--- src/rtl/vga_pkg.sv ---
// Shared 640x480@60 Hz VGA timing constants and the raster position type.
package vga_pkg;

  localparam int unsigned POS_W = 10;

  localparam int unsigned DEF_CLK_DIV   = 2;
  localparam int unsigned DEF_H_VISIBLE = 640;
  localparam int unsigned DEF_H_FRONT   = 16;
  localparam int unsigned DEF_H_SYNC    = 96;
  localparam int unsigned DEF_H_BACK    = 48;
  localparam int unsigned DEF_V_VISIBLE = 480;
  localparam int unsigned DEF_V_FRONT   = 10;
  localparam int unsigned DEF_V_SYNC    = 2;
  localparam int unsigned DEF_V_BACK    = 33;

  localparam int unsigned DEF_H_TOTAL = DEF_H_VISIBLE + DEF_H_FRONT + DEF_H_SYNC + DEF_H_BACK;
  localparam int unsigned DEF_V_TOTAL = DEF_V_VISIBLE + DEF_V_FRONT + DEF_V_SYNC + DEF_V_BACK;

  localparam int unsigned DEF_H_SYNC_START = DEF_H_VISIBLE + DEF_H_FRONT;
  localparam int unsigned DEF_H_SYNC_END   = DEF_H_SYNC_START + DEF_H_SYNC;
  localparam int unsigned DEF_V_SYNC_START = DEF_V_VISIBLE + DEF_V_FRONT;
  localparam int unsigned DEF_V_SYNC_END   = DEF_V_SYNC_START + DEF_V_SYNC;

  // Raster position as consumed by paint_VGA.
  typedef struct packed {
    logic [POS_W-1:0] x;
    logic [POS_W-1:0] y;
  } vga_pos_t;

  // Half-open window test lo <= v < hi.
  function automatic logic in_window(input logic [POS_W-1:0] v,
                                     input logic [POS_W-1:0] lo,
                                     input logic [POS_W-1:0] hi);
    return (v >= lo) && (v < hi);
  endfunction

endpackage

--- src/rtl/vga_if.sv ---
// Video output bundle: raster position for paint_VGA plus the DAC sync/blank/clock pins.
interface vga_if;
  import vga_pkg::*;

  logic [POS_W-1:0] X;
  logic [POS_W-1:0] Y;
  logic             hsync;
  logic             vsync;
  logic             blank_n;
  logic             sync_n;
  logic             vga_clk;
  logic             line_start;
  logic             frame_start;

  modport master (
    output X, Y, hsync, vsync, blank_n, sync_n, vga_clk, line_start, frame_start
  );

  modport slave (
    input X, Y, hsync, vsync, blank_n, sync_n, vga_clk, line_start, frame_start
  );

endinterface

--- src/rtl/vga_pixel_tick.sv ---
// Pixel-rate divider: pix_tick flags the last clk of each pixel, vga_clk is high
// for the second half of the pixel so the DAC samples mid-pixel.
module vga_pixel_tick #(
  parameter int unsigned CLK_DIV = 2
) (
  input  logic clk,
  input  logic rst,
  input  logic en_i,
  output logic pix_tick_o,
  output logic vga_clk_o
);

  localparam int unsigned DIV_W = (CLK_DIV > 2) ? $clog2(CLK_DIV) : 1;
  localparam logic [DIV_W-1:0] DIV_LAST = DIV_W'(CLK_DIV - 1);
  localparam logic [DIV_W-1:0] DIV_HALF = DIV_W'(CLK_DIV / 2);

  if (CLK_DIV < 2) begin : g_bad_div
    $error("vga_pixel_tick: CLK_DIV must be at least 2");
  end

  logic [DIV_W-1:0] div_q, div_d;
  logic             pix_tick_q;
  logic             vga_clk_q;

  // Divider parks at 0 while disabled so the first pixel gets a full period.
  always_comb begin
    div_d = '0;
    if (en_i && (div_q != DIV_LAST)) begin
      div_d = div_q + DIV_W'(1);
    end
  end

  always_ff @(posedge clk) begin
    if (rst) begin
      div_q      <= '0;
      pix_tick_q <= 1'b0;
      vga_clk_q  <= 1'b0;
    end else begin
      div_q      <= div_d;
      pix_tick_q <= (div_d == DIV_LAST);
      vga_clk_q  <= (div_d >= DIV_HALF);
    end
  end

  assign pix_tick_o = pix_tick_q;
  assign vga_clk_o  = vga_clk_q;

endmodule

--- src/rtl/vga_controller.sv ---
// VGA raster generator: X/Y counters with registered sync, blank and line/frame
// markers, all decoded from the next state so they switch on the same edge as X/Y.
module vga_controller
  import vga_pkg::*;
#(
  parameter int unsigned CLK_DIV   = DEF_CLK_DIV,
  parameter int unsigned H_VISIBLE = DEF_H_VISIBLE,
  parameter int unsigned H_FRONT   = DEF_H_FRONT,
  parameter int unsigned H_SYNC    = DEF_H_SYNC,
  parameter int unsigned H_BACK    = DEF_H_BACK,
  parameter int unsigned V_VISIBLE = DEF_V_VISIBLE,
  parameter int unsigned V_FRONT   = DEF_V_FRONT,
  parameter int unsigned V_SYNC    = DEF_V_SYNC,
  parameter int unsigned V_BACK    = DEF_V_BACK
) (
  input  logic  clk,
  input  logic  rst,
  vga_if.master vga_o
);

  localparam int unsigned H_TOTAL = H_VISIBLE + H_FRONT + H_SYNC + H_BACK;
  localparam int unsigned V_TOTAL = V_VISIBLE + V_FRONT + V_SYNC + V_BACK;

  localparam logic [POS_W-1:0] X_LAST   = POS_W'(H_TOTAL - 1);
  localparam logic [POS_W-1:0] Y_LAST   = POS_W'(V_TOTAL - 1);
  localparam logic [POS_W-1:0] X_VIS    = POS_W'(H_VISIBLE);
  localparam logic [POS_W-1:0] Y_VIS    = POS_W'(V_VISIBLE);
  localparam logic [POS_W-1:0] HS_START = POS_W'(H_VISIBLE + H_FRONT);
  localparam logic [POS_W-1:0] HS_END   = POS_W'(H_VISIBLE + H_FRONT + H_SYNC);
  localparam logic [POS_W-1:0] VS_START = POS_W'(V_VISIBLE + V_FRONT);
  localparam logic [POS_W-1:0] VS_END   = POS_W'(V_VISIBLE + V_FRONT + V_SYNC);

  if ((H_TOTAL > (1 << POS_W)) || (V_TOTAL > (1 << POS_W))) begin : g_bad_geom
    $error("vga_controller: raster does not fit the position counters");
  end

  logic     run_q;
  logic     pix_tick;
  logic     vga_clk;
  vga_pos_t pos_q, pos_d;
  logic     hsync_q, hsync_d;
  logic     vsync_q, vsync_d;
  logic     blank_n_q, blank_n_d;
  logic     line_start_q, line_start_d;
  logic     frame_start_q, frame_start_d;

  vga_pixel_tick #(
    .CLK_DIV (CLK_DIV)
  ) u_pixel_tick (
    .clk        (clk),
    .rst        (rst),
    .en_i       (run_q),
    .pix_tick_o (pix_tick),
    .vga_clk_o  (vga_clk)
  );

  // The first edge out of reset loads pixel (0,0) with its decode live.
  always_comb begin
    pos_d = pos_q;
    if (!run_q) begin
      pos_d = '0;
    end else if (pix_tick) begin
      if (pos_q.x == X_LAST) begin
        pos_d.x = '0;
        pos_d.y = (pos_q.y == Y_LAST) ? '0 : pos_q.y + POS_W'(1);
      end else begin
        pos_d.x = pos_q.x + POS_W'(1);
      end
    end

    hsync_d       = !in_window(pos_d.x, HS_START, HS_END);
    vsync_d       = !in_window(pos_d.y, VS_START, VS_END);
    blank_n_d     = (pos_d.x < X_VIS) && (pos_d.y < Y_VIS);
    line_start_d  = (pos_d.x == '0);
    frame_start_d = (pos_d.x == '0) && (pos_d.y == '0);
  end

  always_ff @(posedge clk) begin
    if (rst) begin
      run_q         <= 1'b0;
      pos_q         <= '0;
      hsync_q       <= 1'b1;
      vsync_q       <= 1'b1;
      blank_n_q     <= 1'b0;
      line_start_q  <= 1'b0;
      frame_start_q <= 1'b0;
    end else begin
      run_q         <= 1'b1;
      pos_q         <= pos_d;
      hsync_q       <= hsync_d;
      vsync_q       <= vsync_d;
      blank_n_q     <= blank_n_d;
      line_start_q  <= line_start_d;
      frame_start_q <= frame_start_d;
    end
  end

  assign vga_o.X           = pos_q.x;
  assign vga_o.Y           = pos_q.y;
  assign vga_o.hsync       = hsync_q;
  assign vga_o.vsync       = vsync_q;
  assign vga_o.blank_n     = blank_n_q;
  assign vga_o.sync_n      = 1'b0;
  assign vga_o.vga_clk     = vga_clk;
  assign vga_o.line_start  = line_start_q;
  assign vga_o.frame_start = frame_start_q;

endmodule
--- src/flat_wrapper.sv ---
// flat-port wrapper written by rule: the top's interface ports become plain ports
module vga_controller_flat import vga_pkg::*;
#(
  parameter int unsigned CLK_DIV   = DEF_CLK_DIV,
  parameter int unsigned H_VISIBLE = DEF_H_VISIBLE,
  parameter int unsigned H_FRONT   = DEF_H_FRONT,
  parameter int unsigned H_SYNC    = DEF_H_SYNC,
  parameter int unsigned H_BACK    = DEF_H_BACK,
  parameter int unsigned V_VISIBLE = DEF_V_VISIBLE,
  parameter int unsigned V_FRONT   = DEF_V_FRONT,
  parameter int unsigned V_SYNC    = DEF_V_SYNC,
  parameter int unsigned V_BACK    = DEF_V_BACK
)
  (clk, rst, vga_o_X, vga_o_Y, vga_o_hsync, vga_o_vsync, vga_o_blank_n, vga_o_sync_n, vga_o_vga_clk, vga_o_line_start, vga_o_frame_start);
  vga_if vga_o_i ();
  input  logic clk;
  input  logic rst;
  output wire logic [$bits(vga_o_i.X)-1:0] vga_o_X;
  output wire logic [$bits(vga_o_i.Y)-1:0] vga_o_Y;
  output wire logic [$bits(vga_o_i.hsync)-1:0] vga_o_hsync;
  output wire logic [$bits(vga_o_i.vsync)-1:0] vga_o_vsync;
  output wire logic [$bits(vga_o_i.blank_n)-1:0] vga_o_blank_n;
  output wire logic [$bits(vga_o_i.sync_n)-1:0] vga_o_sync_n;
  output wire logic [$bits(vga_o_i.vga_clk)-1:0] vga_o_vga_clk;
  output wire logic [$bits(vga_o_i.line_start)-1:0] vga_o_line_start;
  output wire logic [$bits(vga_o_i.frame_start)-1:0] vga_o_frame_start;
  assign vga_o_X = vga_o_i.X;
  assign vga_o_Y = vga_o_i.Y;
  assign vga_o_hsync = vga_o_i.hsync;
  assign vga_o_vsync = vga_o_i.vsync;
  assign vga_o_blank_n = vga_o_i.blank_n;
  assign vga_o_sync_n = vga_o_i.sync_n;
  assign vga_o_vga_clk = vga_o_i.vga_clk;
  assign vga_o_line_start = vga_o_i.line_start;
  assign vga_o_frame_start = vga_o_i.frame_start;
  vga_controller #(.CLK_DIV(CLK_DIV), .H_VISIBLE(H_VISIBLE), .H_FRONT(H_FRONT), .H_SYNC(H_SYNC), .H_BACK(H_BACK), .V_VISIBLE(V_VISIBLE), .V_FRONT(V_FRONT), .V_SYNC(V_SYNC), .V_BACK(V_BACK)) u_core (.clk(clk), .rst(rst), .vga_o(vga_o_i));
endmodule
--- config.mk ---
export PLATFORM = ihp-sg13g2
export DESIGN_NAME = vga_controller_flat
export DESIGN_NICKNAME = d
export VERILOG_FILES = /design/src/rtl/vga_pkg.sv /design/src/rtl/vga_if.sv /design/src/rtl/vga_pixel_tick.sv /design/src/rtl/vga_controller.sv /design/src/flat_wrapper.sv
export SDC_FILE = /design/constraint.sdc
export NUM_CORES = 1
export LEC_CHECK = 0
export BUFFER_PORTS_ARGS = -buffer_cell sg13g2_buf_2
export CAP_MARGIN = 20
export CORE_ASPECT_RATIO = 1.4
export CORE_MARGIN = 20
export CORE_UTILIZATION = 50
export DETAILED_ROUTE_END_ITERATION = 7
export PLACE_DENSITY = 0.83
export SYNTH_ARGS = -nofsm -noshare
export SYNTH_HDL_FRONTEND = slang
export SYNTH_HIERARCHICAL = 1
export SYNTH_SLANG_ARGS = --single-unit
--- constraint.sdc ---
create_clock -name clk -period 1.4 [get_ports clk]
set_input_delay 0.28 -clock clk [delete_from_list [all_inputs] [get_ports clk]]
set_output_delay 0.28 -clock clk [all_outputs]
set_load 0.02 [all_outputs]
Word level (Yosys, flattened, before mapping)
Index checks and enable logic that the tools add are counted.
Widths: inputs -> output; s select.
{"block": "op_classes", "eq_ne": 2, "multipliers": 0, "n_reduce_logical": 9, "bitwise_logic": 1, "n_mux": 7, "shifts": 0, "add_sub_neg": 3, "div_mod_pow": 0, "order_cmp": 7}
{"op": "$mux 20", "count": 2}
{"op": "$mux 10", "count": 3}
{"op": "$add 10x1->10 const B", "count": 2}
{"op": "$eq 10x10->1 const B", "count": 2}
{"op": "$logic_not 10->1", "count": 2}
{"op": "$lt 10x10->1 const B", "count": 2}
{"op": "$lt 10x9->1 const B", "count": 2}
{"op": "$ge 10x10->1 const B", "count": 1}
{"op": "$ge 10x9->1 const B", "count": 1}
{"op": "$logic_and 1x1->1", "count": 5}
{"op": "$logic_not 1->1", "count": 2}
{"op": "$mux 1", "count": 2}
{"op": "$add 1x1->1 const B", "count": 1}
{"op": "$ge 1x1->1 const B", "count": 1}
{"op": "$not 1->1", "count": 1}
{"block": "totals", "romBits": 0, "n_memories": 0, "ram_bits": 0, "in_bits": 2, "latch_bits": 0, "reg_bits": 28}

Depth between registers and ports, before layout
Gate-level depths: netlist of run 1.
{"block": "depth", "ltp_word": 8, "ltp_mapped": 7}

By module
The synthesis of run 1 kept the hierarchy.
{"mod": "vga_controller", "seq_area_each_um2": 1273.7, "area_per_inst_um2": 2812.3, "cells_per_inst": 176, "instances": 1}
{"mod": "vga_pixel_tick", "seq_area_each_um2": 49.0, "area_per_inst_um2": 87.1, "cells_per_inst": 5, "instances": 1}

Worst setup path before layout of run 1
Ideal clock, no wire load.
{"block": "synth_path", "kind": "register to register", "from": "register u_core.pos_q, in the netlist u_core/vga_o.X[0]", "to": "register u_core.frame_start_q, in the netlist u_core/vga_o.frame_start", "synth_period_minus_slack_ps": 1403, "arrival_time_ps": 1283, "path_slack_ps": -3, "path_stages_with_launch": 7, "setup_time_ps": 120, "n_path_buf": 0, "path_cell_list": "dfrbpq_1 nand4_1 nor2_2 nand4_1 and4_1 nor4_2 and4_1"}
{"block": "synth_between", "elab_chain_len": 6}
{"element": "start, declared", "line_no": "vga_controller.sv:40", "text": "vga_pos_t pos_q, pos_d;"}
{"element": "start signal, assigned", "line_no": "vga_controller.sv:89", "text": "pos_q <= pos_d;"}
{"element": "$add 10x1->10 or $eq 10x10->1 (tied branches)", "line_no": "vga_controller.sv:67, vga_controller.sv:63"}
{"element": "$mux 10", "line_no": "vga_controller.sv:63", "text": "if (pos_q.x == X_LAST) begin"}
{"element": "$mux 20 *", "line_no": "vga_controller.sv:62", "text": "end else if (pix_tick) begin"}
{"element": "$mux 20 *", "line_no": "vga_controller.sv:60", "text": "if (!run_q) begin"}
{"element": "$logic_not 10->1", "line_no": "vga_controller.sv:75", "text": "frame_start_d = (pos_d.x == '0) && (pos_d.y == '0);"}
{"element": "$logic_and 1x1->1 *", "line_no": "vga_controller.sv:75"}
{"element": "end signal, assigned", "line_no": "vga_controller.sv:94", "text": "frame_start_q <= frame_start_d;"}
{"element": "end, declared", "line_no": "vga_controller.sv:45", "text": "logic frame_start_q, frame_start_d;"}
Mark *: on every way between the ends. The rest lies on a longest branch, timed or not.
A chain may end at the register's enable or synchronous reset.

Worst setup path after layout of run 1
{"block": "layout_path", "from": "register u_core.pos_q, in the netlist u_core/vga_o.X[7]", "to": "register u_core.frame_start_q, in the netlist u_core/vga_o.frame_start"}
Same word-level chain as after synthesis.

==> impl_metrics.yaml, run 1 <==
status:
  status: "completed"
timing:
  worst_pin_slew_ps: 245.4
  max_freq_mhz: 729.8
  fin_crit_sh: 0.9787
  fin_skew_ps: 4.152
  hold_violations: 0
  slew_headroom: 0.9021
  rsz0062_at_grt: "true"
  drv_fanout: 0
  slew_violations: 0
  finalCriticalPeriod_ps: 1370
  finalSetupViolations: 0
synth:
  synth.distinct_cells: 30
  yosys.area.top_type: "dfrbpq_1"
  yosys_most_used_dff: "dfrbpq_1"
  yosysSeqAreaShare: 0.4562
  ys_ff_latch: 27
  synthCells: 181
  yosysWarnings: 5
  syn_area_mm2: 0.002899
  avgSynthCellArea_um2: 16.02
  synth_area_leaders: "dfrbpq_1, nor2_1, xnor2_1"
  synth.top_cell.area_share: 0.4562
pwr:
  irDropWorstVdd_v: 0.003025
  power.total_mw: 1.381
  p_leak_nw: 132.1
  cellPowerDensity_mw_per_mm2: 384.5
route:
  routed_via_density: 5.745
  wire_per_inst_um: 21.55
  vias: 1488
  drc: 0
  wl_metal2_um: 3239
  ant_nets: 0
  drtPass1Iterations: 4
  routed-wl-metal4_um: 291
  drt_iter0_drc: 144
  wl_metal3_um: 2041
  wirelength_um: 5582
worst_hold_path:
  holdPathStages: 2
  hp-class: "in2reg"
  min_from: "rst"
  hold_end: "u_core/u_pixel_tick/pix_tick_o"
run:
  cap_violations: 0
cells_and_area:
  nNetsFinal: 262
  multi_input_area_mm2: 0.001470
  fill_cells: 315
  area_growth_syn_to_layout_pct: 23.84
  drive_gt1_frac: 0.2085
  fin_area_mm2: 0.003591
  antennaDiodeCount: 0
  seqCellArea_mm2: 0.001326
die:
  placementRows: 23
  io_pins: 29
  tap_cells: 0
  start_util: 0.5224
  dieArea_mm2: 0.01358
  fp.dieW_um: 104.4
  dieHeight_um: 130.1
  core_area_mm2: 0.005550
clock_tree:
  cts_buffers: 5
  htreeDepth: 2
  clk_transition_reported_paths_ps: 50
  clkLatencyLatePin_ps: 200
  cts_tree: "built"
  root_buffer: "buf_4"
  cts.sinks: 27
  clk_path_buf_depth: 2
setup_path:
  crit_required_ps: 1480
  crit_arrival_ps: 1450
  rrSetupSlack_ps: 30
  cp-start-kind: "register"
  reg2regPathDepth: 6
  cp_max_fo: 7
  cp-end-kind: "register"
  r2r_end: "u_core/vga_o.frame_start"
  r2r-start: "u_core/vga_o.X[7]"
  worstSetupPathType: "reg2reg"
placed_design:
  place_area_mm2: 0.003422
  portBuffers: 27
  hpwl_um: 4372
  gp_congestion: 0.4856
grt:
  grt_overflow: 0
  grt_use_total: 0.05728
  grt_pass1_wl_um: 8416
  grt_max_degree: 9
  grt_pass1_vias: 1362
  antenna_found_initial: 0
==> layer usage <==
metal / GRT usage / vias up / part of all wire
Metal1: - / 774 / -
Metal2: 0.1637 / 658 / 0.58
Metal3: 0.07601 / 54 / 0.37
Metal4: 0 / 2 / 0.052
Metal5: 0 / - / 0.0018
==> sequential cells by signal, indices dropped and copies added, names as in the netlist <==
signal,count
u_core/run_q,1
u_core/u_pixel_tick/pix_tick_o,1
u_core/vga_o.X,10
u_core/vga_o.Y,10
u_core/vga_o.blank_n,1
u_core/vga_o.frame_start,1
u_core/vga_o.hsync,1
u_core/vga_o.line_start,1
u_core/vga_o.vsync,1
==> Yosys cell counts, types with 5 or more instances <==
| master | instances |
|---|---|
| nand4_1 | 7 |
| nor4_2 | 5 |
| and2_1 | 7 |
| xor2_1 | 7 |
| nor2_1 | 25 |
| nor3_1 | 8 |
| nand3_1 | 5 |
| inv_1 | 7 |
| o21ai_1 | 5 |
| xnor2_1 | 10 |
| nand2_1 | 18 |
| nor4_1 | 8 |
| dfrbpq_1 | 27 |
==> stage by stage <==
stage	instances	util	setup TNS [ps]	hold slack [ps]	setup WS (ps)
finish	259	0.6469	0	284.3	29.78
global route	259	0.6469	-46.18	271.4	-27.00
CTS	256	0.6332	0	277.3	46.15
floorplan	206	-	0	262.8	7.734
global placement	249	0.6165	0	341.5	52.77
detailed placement	249	0.6165	-15.64	360.9	-15.64
==> logic make-up after synthesis <==
family                    Yosys count  synth area share
AOI/OAI and AO/OA                  13           0.04693
xor gates and xnor gates           17           0.08511
buffers and inverters              17           0.04506
DFF                                27            0.4562
muxes                               3           0.01877
other                               3          0.007509
and+or+nand+nor                   101            0.3404
==> worst max-delay path, cell delays in order, from the launching register on <==
cell,delay [ps]
dfrbpq_1,230
nor2_1,170
nand3b_1,220
nor2_2,210
nor4_2,100
nor4_2,160
and4_1,180
==> power by group <==
part / internal (mW) / switching, mW / total (mW)
clock network: 0.134 / 0.157 / 0.291
logic: 0.0144 / 0.0339 / 0.0483
registers: 1.04 / 0.00341 / 1.04
total: 1.19 / 0.194 / 1.38
==> what timing repair did <==
| action | 4_1_cts | 5_1_grt |
|---|---|---|
| endpoints found under the setup margin | 2 | 5 |
| pin swaps | 1 | 5 |
| setup buffers | 1 | 3 |
| resized for setup | 0 | 11 |
| hold buffers | 0 | 0 |
==> cell type report <==
class / count / share of cell area
multi-input cells: 134 / 0.4093
flip-flops and latches: 27 / 0.3694
repair buffers: 56 / 0.1304
tie cells: 28 / 0.05659
clock buffers: 5 / 0.02021
inverters: 8 / 0.01263
clock inverters: 1 / 0.001516
==> cell usage in the layout, fill, tap and decap left out <==
cell type,Yosys,layout
a21oi_1,4,3
buf_1,4,25
nor2_2,2,3
inv_1,7,8
nor3_2,2,2
dfrbpq_2,0,2
a21o_1,2,2
dfrbpq_1,27,25
nand4_1,7,7
a21oi_2,0,1
nand3b_1,2,2
and4_1,4,4
nor4_2,5,8
nand2b_1,2,2
xor2_1,7,7
nor4_1,8,5
buf_2,3,30
nand2_1,18,17
xnor2_1,10,10
nor2_1,25,24
nand3_1,5,5
buf_4,2,6
tielo,1,1
a221oi_1,2,2
and3_1,3,3
nand2_2,0,1
nor3_1,8,8
tiehi,2,27
and2_1,7,7
inv_2,1,1
mux2_1,3,3
o21ai_1,5,5
or2_1,3,3
==> worst max path at each step <==
stage                      start                       end  slack (ps)  depth (start not counted)
2_1_floorplan  u_core/vga_o.X[1]  u_core/vga_o.frame_start           8                          6
3_3_place_gp   u_core/vga_o.X[1]  u_core/vga_o.frame_start          50                          7
3_5_place_dp   u_core/vga_o.X[1]      u_core/vga_o.blank_n         -20                          6
4_1_cts        u_core/vga_o.X[0]      u_core/vga_o.blank_n          50                          7
5_1_grt        u_core/vga_o.Y[0]  u_core/vga_o.frame_start         -30                          7
6_report       u_core/vga_o.X[7]  u_core/vga_o.frame_start          30                          6
No activity file was read; power rests on OpenSTA's default activity.
==> run 2: changes to the inputs <==
--- a/config.mk
+++ b/config.mk
@@ -11,7 +11,7 @@
 export CORE_MARGIN = 20
 export CORE_UTILIZATION = 50
 export DETAILED_ROUTE_END_ITERATION = 7
-export PLACE_DENSITY = 0.83
+export PLACE_DENSITY_LB_ADDON = 0.15
 export SYNTH_ARGS = -nofsm -noshare
 export SYNTH_HDL_FRONTEND = slang
 export SYNTH_HIERARCHICAL = 1
==> impl_metrics.yaml, run 2 (synthesized netlist as in run 1, its figures left out) <==
status:
  status: "completed"
die:
  dieArea_mm2: 0.01358
  start_util: 0.5224
  dieHeight_um: 130.1
  fp.dieW_um: 104.4
  placementRows: 23
  core_area_mm2: 0.005550
  tap_cells: 0
  io_pins: 29
clock_tree:
  cts_buffers: 5
  clk_transition_reported_paths_ps: 50
  root_buffer: "buf_4"
  cts_tree: "built"
  htreeDepth: 2
  clkLatencyLatePin_ps: 190
  cts_hold_buf: 0
  clk_path_buf_depth: 2
  cts.sinks: 27
pwr:
  p_switching_mw: 0.1917
  irDropWorstVdd_v: 0.003425
  p_int_mw: 1.186
  swShare: 0.1391
  power_frac_comb: 0.035
  p_leak_nw: 129.9
  cellPowerDensity_mw_per_mm2: 382.1
  p_seq_frac: 0.756
  clockPowerShare: 0.210
timing:
  finalCriticalPeriod_ps: 1333
  fin_crit_sh: 0.9519
  hold_violations: 0
  drv_fanout: 0
  finalSetupTns_ps: 0
  fin_skew_ps: 4.813
  slew_headroom: 0.8754
  layout_setup_ws_ps: 67.32
  finalSetupViolations: 0
  slew_violations: 0
  worst_pin_slew_ps: 312.3
  max_freq_mhz: 750.4
route:
  routed_via_density: 5.543
  drc: 0
  ant_nets: 0
  wirelength_um: 5410
  drtPass1Iterations: 4
  drt_iter0_drc: 115
  wire_per_inst_um: 20.42
  vias: 1469
placed_design:
  gp_congestion: 0.4897
  hpwl_um: 4359
  placedCellCount: 251
  dp_slack_ps: -55.29
  place_area_mm2: 0.003436
  portBuffers: 27
cells_and_area:
  area_growth_syn_to_layout_pct: 24.41
  seqCellArea_mm2: 0.001325
  multi_input_area_mm2: 0.001452
  layout_common_cells: "buf_1, buf_2, tiehi"
  antennaDiodeCount: 0
  final_common_cell: "buf_1"
  fill_cells: 320
  drive_gt1_frac: 0.1887
  nNetsFinal: 268
  fin_area_mm2: 0.003607
  finalNonFillerCells: 265
worst_hold_path:
  holdPathStages: 2
  hold_end: "u_core/u_pixel_tick/pix_tick_o"
  hp-class: "in2reg"
  min_from: "rst"
grt:
  grt_pass1_wl_um: 8366
  antenna_found_initial: 0
  grt_overflow: 0
  grt_pass1_vias: 1391
  grt_max_degree: 9
  grt_use_total: 0.05537
setup_path:
  r2r_end: "u_core/vga_o.frame_start"
  crit_required_ps: 1470
  reg2regPathDepth: 6
  worst_path_max_delay_cell: "nor4_2"
  crit_arrival_ps: 1410
  cp-start-kind: "register"
  path_cells: "nand2_1, nor4_2, nand4_1, and4_1, nor4_2, and4_1"
  cp_max_fo: 6
  cp-end-kind: "register"
  worstSetupPathType: "reg2reg"
  slowest_delay_ps: 240
  r2r-start: "u_core/vga_o.X[9]"
  rrSetupSlack_ps: 70
run:
  cap_violations: 0
[run 2: worst max path at each step]
stage,from,end,cells past startpoint
6_report,u_core/vga_o.X[9],u_core/vga_o.frame_start,6
5_1_grt,u_core/vga_o.Y[0],u_core/vga_o.frame_start,6
4_1_cts,u_core/vga_o.X[1],u_core/vga_o.blank_n,7
3_5_place_dp,u_core/vga_o.X[9],u_core/vga_o.vsync,6
3_3_place_gp,u_core/vga_o.X[9],u_core/vga_o.vsync,6
2_1_floorplan,u_core/vga_o.X[1],u_core/vga_o.frame_start,6
[run 2: layout make-up]
cell class	instances	area share
Multi-Input combinational cell	134	0.4024
Clock inverter	1	0.001509
Timing Repair Buffer	62	0.1398
Inverter	8	0.01258
Tie cell	28	0.05634
Sequential cell	27	0.3672
Clock buffer	5	0.02012
[run 2: through the flow]
step           utilization  hold WS, ps  power [mW]
5_1_grt             0.6499        280.2       1.416
4_1_cts             0.6352        271.1       1.391
6_report            0.6499        280.1       1.378
3_3_place_gp        0.6192        356.4       1.102
3_5_place_dp        0.6192        359.8       1.102
2_1_floorplan            -        262.8       1.086
[run 2: repair_timing]
action / in CTS / in global routing
pin swaps: 0 / 8
resized for setup: 1 / 5
setup endpoints to repair: 3 / 6
setup buffers: 0 / 8
[run 2: power groups by stage]
stage	Clock [mW]	Sequential, mW	Combinational, mW
after floorplan	0	1.06	0.0262
after global placement	0	1.05	0.0466
after detailed placement	0	1.06	0.0468
after CTS	0.304	1.04	0.0469
after global routing	0.322	1.04	0.0541
final	0.289	1.04	0.0480
[run 2: worst max-delay path, delay by kind of cell, from the launching register on]
kind,cells,cell delay [ps]
flip-flops,1,220
AND/OR/NAND/NOR,6,980
[run 2: routing by layer]
metal   wire (µm)  part of all wire  global-route usage  vias up
Metal1          -                 -                   -      778
Metal2       2952              0.55              0.1483      632
Metal3       2112              0.39             0.07951       57
Metal4        332             0.061            0.002108        2
Metal5         13            0.0024                   0        -
==> run 3: changes to the inputs <==
--- a/config.mk
+++ b/config.mk
@@ -11,6 +11,7 @@
 export CORE_MARGIN = 20
 export CORE_UTILIZATION = 50
 export DETAILED_ROUTE_END_ITERATION = 7
+export MAX_ROUTING_LAYER = Metal4
 export PLACE_DENSITY_LB_ADDON = 0.15
 export SYNTH_ARGS = -nofsm -noshare
 export SYNTH_HDL_FRONTEND = slang
==> impl_metrics.yaml, run 3 (synthesized netlist as in run 1, its figures left out) <==
setup_path:
  rrSetupSlack_ps: 70
  reg2regPathDepth: 7
  r2r-start: "u_core/vga_o.X[1]"
  cp-end-kind: "register"
  crit_arrival_ps: 1410
  cp_num_buf_inv: 1
  worst_path_max_delay_cell: "dfrbpq_1"
  crit_required_ps: 1470
  cp_max_fo: 6
  path_cells: "nand4_1, buf_1, nor2_2, mux2_1, and2_1, nor4_2, and4_1"
  path_delay_family: "simple AND/OR/NAND/NOR gates"
  slowest_delay_ps: 190
  worstSetupPathType: "reg2reg"
  r2r_end: "u_core/vga_o.frame_start"
  cp-start-kind: "register"
pwr:
  p_switching_mw: 0.1945
  p_int_mw: 1.186
  cellPowerDensity_mw_per_mm2: 382.6
  irDropWorstVdd_v: 0.003440
  power_frac_comb: 0.035
  swShare: 0.1408
  clockPowerShare: 0.211
  p_leak_nw: 130.0
  p_seq_frac: 0.754
route:
  drc: 0
  wirelength_um: 5435
  wire_per_inst_um: 20.51
  ant_nets: 0
  routed_via_density: 5.540
  drt_iter0_drc: 99
  drtPass1Iterations: 4
  vias: 1468
die:
  dieHeight_um: 130.1
  start_util: 0.5224
  io_pins: 29
  tap_cells: 0
  fp.dieW_um: 104.4
  core_area_mm2: 0.005550
  dieArea_mm2: 0.01358
  placementRows: 23
timing:
  finalSetupViolations: 0
  worst_pin_slew_ps: 292.1
  slew_headroom: 0.8835
  fin_skew_ps: 5.380
  finalCriticalPeriod_ps: 1335
  hold_violations: 0
  drv_fanout: 0
  slew_violations: 0
  max_freq_mhz: 749.1
  fin_crit_sh: 0.9535
grt:
  grt_max_degree: 9
  grt_overflow: 0
  grt_use_total: 0.07722
  grt_pass1_vias: 1406
  grt_pass1_wl_um: 8416
  antenna_found_initial: 0
placed_design:
  gp_congestion: 0.6029
  portBuffers: 27
  hpwl_um: 4359
  place_area_mm2: 0.003436
cells_and_area:
  antennaDiodeCount: 0
  multi_input_area_mm2: 0.001452
  layout_common_cells: "buf_1, buf_2, tiehi"
  seqCellArea_mm2: 0.001326
  area_growth_syn_to_layout_pct: 24.47
  final_common_cell: "buf_1"
  fin_area_mm2: 0.003609
  fill_cells: 319
  drive_gt1_frac: 0.1925
  nNetsFinal: 268
  final_core_util: 0.6502
clock_tree:
  htreeDepth: 2
  root_buffer: "buf_4"
  clk_path_buf_depth: 2
  cts_hold_buf: 0
  cts.sinks: 27
  cts_buffers: 5
  clkLatencyLatePin_ps: 190
  clk_transition_reported_paths_ps: 50
  cts_tree: "built"
status:
  status: "completed"
worst_hold_path:
  min_from: "rst"
  hp-class: "in2reg"
  holdPathStages: 2
  hold_end: "u_core/u_pixel_tick/pix_tick_o"
run:
  cap_violations: 0
-- run 3: what timing repair did --
| item | 4_1_cts | 5_1_grt |
|---|---|---|
| endpoints found under the setup margin | 3 | 6 |
| resized for setup | 1 | 6 |
| setup buffers | 0 | 8 |
| pin swaps | 0 | 8 |
| hold endpoints to repair | 0 | 0 |
-- run 3: worst max-delay path by stage --
stage                      startpoint                       end  slack (ps)  cells past startpoint
global placement    u_core/vga_o.X[9]        u_core/vga_o.vsync          30                      6
detailed placement  u_core/vga_o.X[9]        u_core/vga_o.vsync         -60                      6
global route        u_core/vga_o.Y[2]  u_core/vga_o.frame_start         -10                      6
CTS                 u_core/vga_o.X[1]      u_core/vga_o.blank_n          10                      7
floorplan           u_core/vga_o.X[1]  u_core/vga_o.frame_start           8                      6
finish              u_core/vga_o.X[1]  u_core/vga_o.frame_start          70                      7
-- run 3: layout make-up --
cell class	instances	area share
Multi-Input combinational cell	134	0.4022
Timing Repair Buffer	62	0.1398
Clock buffer	5	0.02011
Clock inverter	1	0.001508
Inverter	8	0.01257
Tie cell	28	0.05631
Sequential cell	27	0.3675
-- run 3: metal layers --
| metal | vias to the layer above | track usage | wire (µm) |
|---|---|---|---|
| Metal3 | 49 | 0.07924 | 2088 |
| Metal5 | - | - | 0 |
| Metal4 | 0 | 0.002108 | 301 |
| Metal1 | 779 | - | - |
| Metal2 | 640 | 0.1497 | 3044 |
-- run 3: power by group through the flow --
stage	Sequential [mW]	Combinational, mW	Clock [mW]
2_1_floorplan	1.06	0.0262	0
3_3_place_gp	1.05	0.0466	0
3_5_place_dp	1.06	0.0468	0
4_1_cts	1.04	0.0469	0.304
5_1_grt	1.04	0.0541	0.323
6_report	1.04	0.0485	0.291
-- run 3: metrics by stage --
stage	hold slack, ps	power (mW)	setup TNS (ps)	worst slack (ps)	instances
global route	280.2	1.417	-20.77	-12.03	265
floorplan	262.8	1.086	0	7.734	206
CTS	271.1	1.391	0	12.23	257
finish	279.7	1.381	0	65.05	265
global placement	356.4	1.102	0	30.87	251
detailed placement	359.8	1.102	-102.5	-55.29	251
